[config.mk]
export PLATFORM = ihp-sg13g2
export DESIGN_NAME = serial_word_feeder
export DESIGN_NICKNAME = d
export VERILOG_FILES = /design/src/rtl/serial_word_feeder.sv
export SDC_FILE = /design/constraint.sdc
export NUM_CORES = 1
export LEC_CHECK = 0
export BUFFER_PORTS_ARGS = -buffer_cell sg13g2_buf_2
export CORE_ASPECT_RATIO = 1.2
export CORE_UTILIZATION = 55
export CTS_CLUSTER_SIZE = 8
export DETAILED_ROUTE_END_ITERATION = 8
export PLACE_DENSITY = 0.8
export SETUP_SLACK_MARGIN = 0.2
export SLEW_MARGIN = 20
export SYNTH_ARGS = -nofsm -noshare
export SYNTH_HDL_FRONTEND = slang
export SYNTH_SLANG_ARGS = --single-unit
[constraint.sdc]
create_clock -name clock -period 1.5 [get_ports clock]
set_clock_uncertainty 0.05 [all_clocks]
set_input_delay 0.075 -clock clock [delete_from_list [all_inputs] [get_ports clock]]
set_output_delay 0.075 -clock clock [all_outputs]
set_load 0.02 [all_outputs]
[src/rtl/serial_word_feeder.sv]
// serial_word_feeder: accepts parallel words over valid/ready and serialises them one bit
// per clock. A one-entry holding buffer lets back-to-back words stream with no idle gap.
// Optional build macro SERIAL_FEEDER_PARITY_EN appends an even-parity bit to every frame.
module serial_word_feeder #(
   parameter int unsigned WIDTH     = 8,
   parameter bit          MSB_FIRST = 1'b1,
   parameter logic        IDLE_BIT  = 1'b1
) (
   input  logic             clock,
   input  logic             reset,
   input  logic [WIDTH-1:0] load_data,
   input  logic             load_valid,
   output logic             load_ready,
   output logic             ser_out,
   output logic             ser_valid,
   output logic             word_start,
   output logic             busy,
   output logic [15:0]      words_sent
);

`ifdef SERIAL_FEEDER_PARITY_EN
   localparam int unsigned FRAME_LEN = WIDTH + 1;
`else
   localparam int unsigned FRAME_LEN = WIDTH;
`endif
   localparam int unsigned      CNT_W    = $clog2(FRAME_LEN + 1);
   localparam logic [CNT_W-1:0] LAST_CNT = CNT_W'(FRAME_LEN);
`ifdef SERIAL_FEEDER_PARITY_EN
   localparam logic [CNT_W-1:0] DATA_CNT = CNT_W'(WIDTH);
`endif

   typedef enum logic [0:0] {StIdle, StShift} state_e;

   state_e             state_q, state_d;
   logic [WIDTH-1:0]   shift_q, shift_d;
   logic [WIDTH-1:0]   hold_q, hold_d;
   logic               hold_full_q, hold_full_d;
   logic [CNT_W-1:0]   cnt_q, cnt_d;
   logic               ser_out_q, ser_out_d;
   logic               ser_valid_q, ser_valid_d;
   logic               word_start_q, word_start_d;
   logic               load_ready_q, load_ready_d;
   logic               busy_q, busy_d;
   logic [15:0]        words_sent_q, words_sent_d;
`ifdef SERIAL_FEEDER_PARITY_EN
   logic               parity_q, parity_d;
`endif

   logic               accept;
   logic               frame_end;
   logic               load_word;
   logic [WIDTH-1:0]   load_src;

   // Handshake and frame-boundary decode
   always_comb begin
      accept    = load_valid & load_ready_q;
      frame_end = (state_q == StShift) && (cnt_q == LAST_CNT);
   end

   // Next-state logic: frame sequencing, holding buffer and output bit selection
   always_comb begin
      state_d      = state_q;
      shift_d      = shift_q;
      hold_d       = hold_q;
      hold_full_d  = hold_full_q;
      cnt_d        = cnt_q;
      ser_out_d    = ser_out_q;
      ser_valid_d  = ser_valid_q;
      word_start_d = 1'b0;
      words_sent_d = words_sent_q;
`ifdef SERIAL_FEEDER_PARITY_EN
      parity_d     = parity_q;
`endif
      load_word    = 1'b0;
      load_src     = load_data;

      case (state_q)
         StIdle: begin
            // Idle: an accepted word bypasses the holding buffer
            if (accept) begin
               load_word = 1'b1;
            end
         end
         StShift: begin
            if (frame_end) begin
               words_sent_d = words_sent_q + 16'd1;
               if (hold_full_q) begin
                  load_word   = 1'b1;
                  load_src    = hold_q;
                  hold_full_d = 1'b0;
               end else if (accept) begin
                  load_word = 1'b1;
               end else begin
                  state_d     = StIdle;
                  ser_valid_d = 1'b0;
                  ser_out_d   = IDLE_BIT;
               end
            end else begin
               // Advance one bit; shift_q keeps the current bit in its outgoing slot
               shift_d = MSB_FIRST ? (shift_q << 1) : (shift_q >> 1);
               cnt_d   = cnt_q + 1'b1;
               ser_out_d = MSB_FIRST ? shift_q[WIDTH-2] : shift_q[1];
`ifdef SERIAL_FEEDER_PARITY_EN
               if (cnt_q == DATA_CNT) begin
                  ser_out_d = parity_q;
               end
`endif
               if (accept) begin
                  hold_d      = load_data;
                  hold_full_d = 1'b1;
               end
            end
         end
         default: begin
            state_d     = StIdle;
            ser_valid_d = 1'b0;
            ser_out_d   = IDLE_BIT;
         end
      endcase

      // Start a new frame: first bit is driven the cycle after the loading edge
      if (load_word) begin
         state_d      = StShift;
         shift_d      = load_src;
         cnt_d        = {{(CNT_W-1){1'b0}}, 1'b1};
         ser_out_d    = MSB_FIRST ? load_src[WIDTH-1] : load_src[0];
         ser_valid_d  = 1'b1;
         word_start_d = 1'b1;
`ifdef SERIAL_FEEDER_PARITY_EN
         parity_d     = ^load_src;
`endif
      end

      load_ready_d = ~hold_full_d;
      busy_d       = (state_d == StShift) | hold_full_d;
   end

   // State and registered outputs; asynchronous reset discards any frame in flight
   always_ff @(posedge clock or negedge reset) begin
      if (!reset) begin
         state_q      <= StIdle;
         shift_q      <= '0;
         hold_q       <= '0;
         hold_full_q  <= 1'b0;
         cnt_q        <= '0;
         ser_out_q    <= IDLE_BIT;
         ser_valid_q  <= 1'b0;
         word_start_q <= 1'b0;
         load_ready_q <= 1'b1;
         busy_q       <= 1'b0;
         words_sent_q <= 16'd0;
`ifdef SERIAL_FEEDER_PARITY_EN
         parity_q     <= 1'b0;
`endif
      end else begin
         state_q      <= state_d;
         shift_q      <= shift_d;
         hold_q       <= hold_d;
         hold_full_q  <= hold_full_d;
         cnt_q        <= cnt_d;
         ser_out_q    <= ser_out_d;
         ser_valid_q  <= ser_valid_d;
         word_start_q <= word_start_d;
         load_ready_q <= load_ready_d;
         busy_q       <= busy_d;
         words_sent_q <= words_sent_d;
`ifdef SERIAL_FEEDER_PARITY_EN
         parity_q     <= parity_d;
`endif
      end
   end

   assign load_ready = load_ready_q;
   assign ser_out    = ser_out_q;
   assign ser_valid  = ser_valid_q;
   assign word_start = word_start_q;
   assign busy       = busy_q;
   assign words_sent = words_sent_q;

endmodule

==> results by group, run 1 <==
Run status
  • Run status: complete, no violations

Yosys
  • Synth top area share: 61.8%
  • Ys Warns: 1
  • Synth top cells by count: 42 x dfrbpq_1, 21 x nand2_1, 14 x xnor2_1, 13 x nand3_1, 10 x inv_1
  • Synthesized cell area: 3330 um^2
  • Top post-synthesis cells by area: dfrbpq_1 62%, xnor2_1 6.1%, mux2_1 4.9%
  • Yosys cell types: 26
  • Top_reg_cell synth: dfrbpq_1
  • Synth area leader: dfrbpq_1
  • Post-synth net total: approximately 180
  • Largest family of logic cells by synthesized area: simple AND/OR/NAND/NOR gates
  • XOR/XNOR share of the synthesized area: 7.85%
  • Syn Area/Cell: between 20 and 25 um^2
  • Sequential share of the synthesized area: 61.8%
  • Post-Synthesis Cells: 164
  • Post-synthesis compound-gate area fraction: 5.82%
  • Mux cell area share after synthesis: 4.91%
  • Count leader, synth: dfrbpq_1
  • Simple-gate share of the synthesized area: 17.2%
  • Synthesized flop and latch total: 42

Min path
  • Hold path startpoint: load_data[1]
  • HP Class: in -> reg
  • Hold Path End: hold_q[1]
  • WHS Path Cells: 2

Die
  • Tapcells inserted: 0
  • Starting Density: 56.7%
  • IO Pins: 32
  • Row Count: 22
  • Die Wd: 106 um
  • Die Y: about 120 um
  • Core outline area: 5870 um^2
  • Die area: 12700 um^2

Timing
  • RSZ-0062 raised after global routing: no
  • Worst Tran Pin Value: 0.330 ns
  • Achievable frequency: between 800 and 900 MHz
  • Min cycle time layout: 1.22 ns
  • Slew HR: 86.8%
  • Fin Setup TNS: 0 ns
  • Final setup viols: 0
  • Setup ws final: 0.276 ns
  • Fin. Hold Viols: 0
  • Max Transition Viols Final: 0
  • Pins over their fanout limit: 0
  • Final period util: 81.6%

Routing
  • Total Routed Length: between 5000 and 6000 um
  • Routed wire per std cell: 24.2 um
  • DRC Markers: 0
  • Max Used Layer: Metal4
  • DR WL Metal4: slightly below 70 um
  • Routed vias/inst: 5.97
  • Routed length on Metal3: between 2000 and 2500 um
  • Detailed-route via count: 1337
  • Initial DRC Count: 39
  • Drt pass-1 iters: 5
  • ANT nets after route: 0
  • Metal2 Wirelength: 3110 um

Power and ir drop
  • Power Dens Cells: slightly above 800 nW/um^2
  • Pleak: 0.145 uW
  • Switch share: 22.8%
  • Clock power share: 14.7%
  • Internal power: approximately 2500 uW
  • Part of the power in combinational logic: 19.9%
  • Worst vdd ir: 5380 uV
  • Switch Pwr: approximately 750 uW
  • Sequential Power Share: 65.4%

Placement
  • Setup WS pre-CTS: 0.251 ns
  • GPL Wtd Cong: 0.474
  • Hpwl dp: 4240 um
  • Placed standard-cell area: around 3700 um^2
  • # port buffers: 31

CTS
  • CTS Buf Count: 9
  • Num Clock Sinks: 42
  • H-tree levels: 3
  • Clock Pin Slew Worst Setup and Hold Paths: 0.05 ns
  • TritonCTS clock tree: done
  • Post-CTS Setup Inserts: 0
  • Worst skew pair latency: 0.22 ns
  • CTS Root Cell: buf_4
  • Max clock buf depth: 2

Layout
  • Final nets: 231
  • Area delta synth->final: 18.0%
  • Ant. Diodes: 0
  • Fill count: 283
  • Final instance area: 3930 um^2
  • Share of layout cells above drive strength 1: 21.4%

Critical path
  • R2R depth: 5
  • Critical-path top delay cell: and4_2
  • Cells along the critical path: and4_1, and3_2, and4_2, nand4_1, xnor2_1
  • Top delay family on crit path: simple AND/OR/NAND/NOR gates
  • Setup Crit Path Kind: reg -> reg
  • Critical path fanouts, max: 5
  • CP required: 1.56 ns
  • Critical path's largest stage delay: 0.24 ns
  • Critical path capture point type: flop
  • WP buf/inv: 0
  • CP Launch Type: flop
  • RR Endpoint: words_sent[15]
  • FF-to-FF setup slack: roughly 0.28 ns
  • Reg2Reg Launch Point: words_sent[1]
  • CP arrival: 1.28 ns

Global route
  • GRT overflow: 0
  • Total GRT Usage: 6.48%
  • Initial antenna violation count: 0
  • Vias in the first global route: 1424
  • First-pass GRT wire length: 8790 um
  • Largest net degree at the start of global routing: 9

Run
  • Max cap viols: 0
power by group through the flow:
stage / clock [uW] / combinational [uW] / sequential [uW]
final: 480 / 651 / 2130
after global routing: 540 / 729 / 2160
after CTS: 497 / 654 / 2130
after detailed placement: 0 / 643 / 2150
after global placement: 0 / 612 / 2130
after floorplan: 0 / 416 / 2140
cells in the final DEF, fill, tap and decap left out:
cell           Yosys  routed
or3_1              2       2
mux2_1             9       9
dfrbpq_2           0       1
nor2_2             1       1
a21oi_1            3       3
and2_2             0       1
nand3_1           13      13
nand2_1           21      21
dfrbpq_1          42      41
dlygate4sd3_1      0       6
nand2b_1           1       1
inv_1             10      16
xor2_1             4       4
nor2b_2            1       1
nor2_1             7       7
and3_2             1       1
xnor2_1           14      14
nand4_1            3       3
a21o_1             2       2
nor2b_1            1       1
buf_1              0      10
buf_4              0       9
and4_1             2       2
buf_2              3      32
and2_1             5       4
nor3_2             1       1
a22oi_1            8       8
and4_2             1       1
nor3_1             2       2
o21ai_1            6       6
and3_1             1       1
layout make-up:
| class | count | area [um^2] | area share [%] |
|---|---|---|---|
| Inverter | 10 | 54.4 | 1.39 |
| Clock buffer | 9 | 131 | 3.32 |
| Clock inverter | 6 | 32.7 | 0.831 |
| Sequential cell | 42 | 2060 | 52.4 |
| Timing Repair Buffer | 48 | 461 | 11.7 |
| Multi-Input combinational cell | 109 | 1190 | 30.3 |
state kept, by name, summed over array words and instances, names as in the netlist, 4 cells and up:
register / cells
words_sent: 16
shift_q: 7
hold_q: 8
cnt_q: 4
worst reg2reg max path, stage by stage, from the launching register on:
cell	delay, ns
dfrbpq_1	0.23
and4_1	0.17
and3_2	0.16
and4_2	0.24
nand4_1	0.14
xnor2_1	0.12
worst max path at each step:
stage	start	endpoint	slack, ns	depth (start not counted)
2_1_floorplan	words_sent[0]	words_sent[15]	0.29	5
3_3_place_gp	state_q	words_sent[15]	0.28	5
3_5_place_dp	state_q	words_sent[15]	0.25	5
6_report	words_sent[1]	words_sent[15]	0.28	5
4_1_cts	state_q	words_sent[15]	0.24	5
5_1_grt	cnt_q[3]	shift_q[5]	0.21	6
timing repair:
action                                 4_1_cts  5_1_grt
endpoints found under the hold margin        5        3
hold buffers                                 4        2
resized for setup                            0        2
setup endpoints to repair                    0        4
stage by stage:
step	power, uW	std cells	hold WS (ns)	utilization [%]
floorplan	2560	164	0.121	-
CTS	3280	222	0.000548	66.4
detailed placement	2790	203	0.206	62.5
global route	3430	224	0.000627	67.0
global placement	2750	203	0.205	62.5
finish	3270	224	0.0117	67.0
metal layers:
metal	GRT usage, %	vias up
Metal2	17.2	613
Metal1	-	714
Metal3	9.62	10
Metal5	0	-
Metal4	0	0
kinds of logic after synthesis:
logic type      count (synthesis)
flops                          42
xor+xnor                       18
simple gates                   63
compound gates                 19
buf+inv                        13
mux                             9
(Power assumes the default switching activity.)
==> inputs of run 2 (changes only) <==
==> constraint.sdc (replaced) <==
create_clock -name clock -period 1.2 [get_ports clock]
set_clock_uncertainty 0.05 [all_clocks]
set_input_delay 0.06 -clock clock [delete_from_list [all_inputs] [get_ports clock]]
set_output_delay 0.06 -clock clock [all_outputs]
set_load 0.02 [all_outputs]
==> run 2 against run 1 <==
Against the previous run:
- setup slack got worse by 0.26 ns
- cell area increased by 13%
- utilization rose by 9.0 points
- routed wire length increased by 22%
- critical path depth is 2 higher
==> results by group, run 2 (synthesized netlist as in run 1, its figures left out) <==
Die
  • Starting Density: 56.7%
  • Row Count: 22
  • Die Y: between 100 and 150 um
  • IO Pins: 32
  • Tapcells inserted: 0
  • Die area: 12700 um^2
  • Core outline area: 5870 um^2
  • Die Wd: 106 um

Global route
  • Vias in the first global route: 1539
  • Largest net degree at the start of global routing: 9
  • Initial antenna violation count: 0
  • First-pass GRT wire length: ~10000 um
  • Total GRT Usage: 7.33%
  • GRT overflow: 0

Timing
  • Achievable frequency: 842 MHz
  • RSZ-0062 raised after global routing: yes
  • Final hold slack: 0.174 ns
  • Worst Tran Pin Value: 0.239 ns
  • Max Transition Viols Final: 0
  • Final setup viols: 0
  • Min cycle time layout: 1.19 ns
  • Slew HR: 90.5%
  • Pins over their fanout limit: 0
  • Fin. Hold Viols: 0
  • Setup ws final: 0.0124 ns
  • Final period util: 99.0%

Critical path
  • CP Launch Type: flop
  • Critical-path top delay cell: dfrbpq_2
  • CP required: 1.26 ns
  • Critical path capture point type: flop
  • Critical path fanouts, max: 5
  • Setup Crit Path Kind: reg -> reg
  • Critical path's largest stage delay: 0.20 ns
  • WP buf/inv: 2
  • CP arrival: 1.24 ns
  • Cells along the critical path: nor2b_2, buf_2, a21oi_2, buf_1, nor3_2, nand2_1, nand3_1
  • Top delay family on crit path: simple AND/OR/NAND/NOR gates

Routing
  • Routed vias/inst: 5.95
  • Metal2 Wirelength: 3940 um
  • ANT nets after route: 0
  • DR WL Metal4: 207 um
  • DRC Markers: 0
  • Drt pass-1 iters: 4
  • Total Routed Length: 6600 um
  • Routed wire per std cell: 25.4 um
  • Detailed-route via count: 1547
  • Routed length on Metal3: 2450 um
  • Initial DRC Count: 141

CTS
  • TritonCTS clock tree: done
  • Num Clock Sinks: 42
  • CTS Buf Count: 9
  • CTS Root Cell: buf_4
  • Max clock buf depth: 2
  • Clock Pin Slew Worst Setup and Hold Paths: ~0.05 ns
  • H-tree levels: 3
  • Worst skew pair latency: around 0.23 ns

Layout
  • Largest register FFs: 16
  • Share of layout cells above drive strength 1: 36.5%
  • Final core utilization: 75.9%
  • Final nets: 266
  • Area delta synth->final: 33.8%
  • Commonest non-fill, non-tap cell in the layout: buf_2
  • Commonest cells after routing, fill and taps aside: 42 x buf_2, 35 x dfrbpq_1, 24 x buf_1, 14 x inv_1, 14 x xnor2_1
  • Non-filler cells, final: 260
  • Final instance area: 4460 um^2
  • Ant. Diodes: 0

Placement
  • # port buffers: 31
  • Hpwl dp: 4180 um
  • Setup WS pre-CTS: 0.0192 ns
  • Placed Cells: between 200 and 250
  • GPL Wtd Cong: 0.482
  • Placed standard-cell area: 3720 um^2

Power and ir drop
  • Power Dens Cells: 1030 nW/um^2
  • Worst vdd ir: around 10000 uV
  • Pleak: roughly 0.12 uW

Run status
  • Run status: complete, no violations

Min path
  • HP Class: in -> reg

Run
  • Max cap viols: 0
[run 2: layout make-up]
type,instances,area [um^2]
inverters,10,58.1
repair buffers,83,889
clock buffers,10,138
flip-flops and latches,42,2070
fillers,237,1410
multi-input cells,109,1270
clock inverters,6,32.7
[run 2: timing repair]
item,CTS,global route
gates resized for setup,17,29
hold buffers,9,0
setup buffers,16,10
hold endpoints to repair,14,0
endpoints found under the setup margin,33,38
pin swaps,17,25
[run 2: final timing paths]
path / startpoint / end / slack [ns] / cells past startpoint
hold reg to reg: words_sent[15] / words_sent[15] / 0.24 / 1
setup reg to reg: cnt_q[3] / shift_q[6] / 0.01 / 7
setup / recovery: cnt_q[3] / shift_q[6] / 0.01 / 7
hold / removal: load_valid / word_start / 0.17 / 4
min in group asynchronous: reset / hold_q[5] / 0.33 / 2
max in group asynchronous: reset / words_sent[8] / 0.39 / 4
[run 2: report_power, final]
part	internal, uW	switching [uW]	total, uW
Combinational	663	626	1290
Sequential	2490	160	2650
Clock	300	331	631
[run 2: worst min-delay path: stages]
cell and delay (ns):
buf_2 0.06, nand2_1 0.10, o21ai_1 0.09, buf_2 0.10
[run 2: metal layers]
| layer | vias up | part of all wire (%) | track usage, % |
|---|---|---|---|
| Metal2 | 729 | 60 | 20.8 |
| Metal5 | - | 0 | 0 |
| Metal4 | 0 | 3.1 | 0 |
| Metal3 | 36 | 37 | 9.86 |
| Metal1 | 782 | - | - |
[run 2: stage by stage]
stage               total power, uW  TNS (ns)
global placement               3480         0
detailed placement             3520         0
global route                   4780   -0.0690
finish                         4570         0
CTS                            4300         0
floorplan                      3200         0
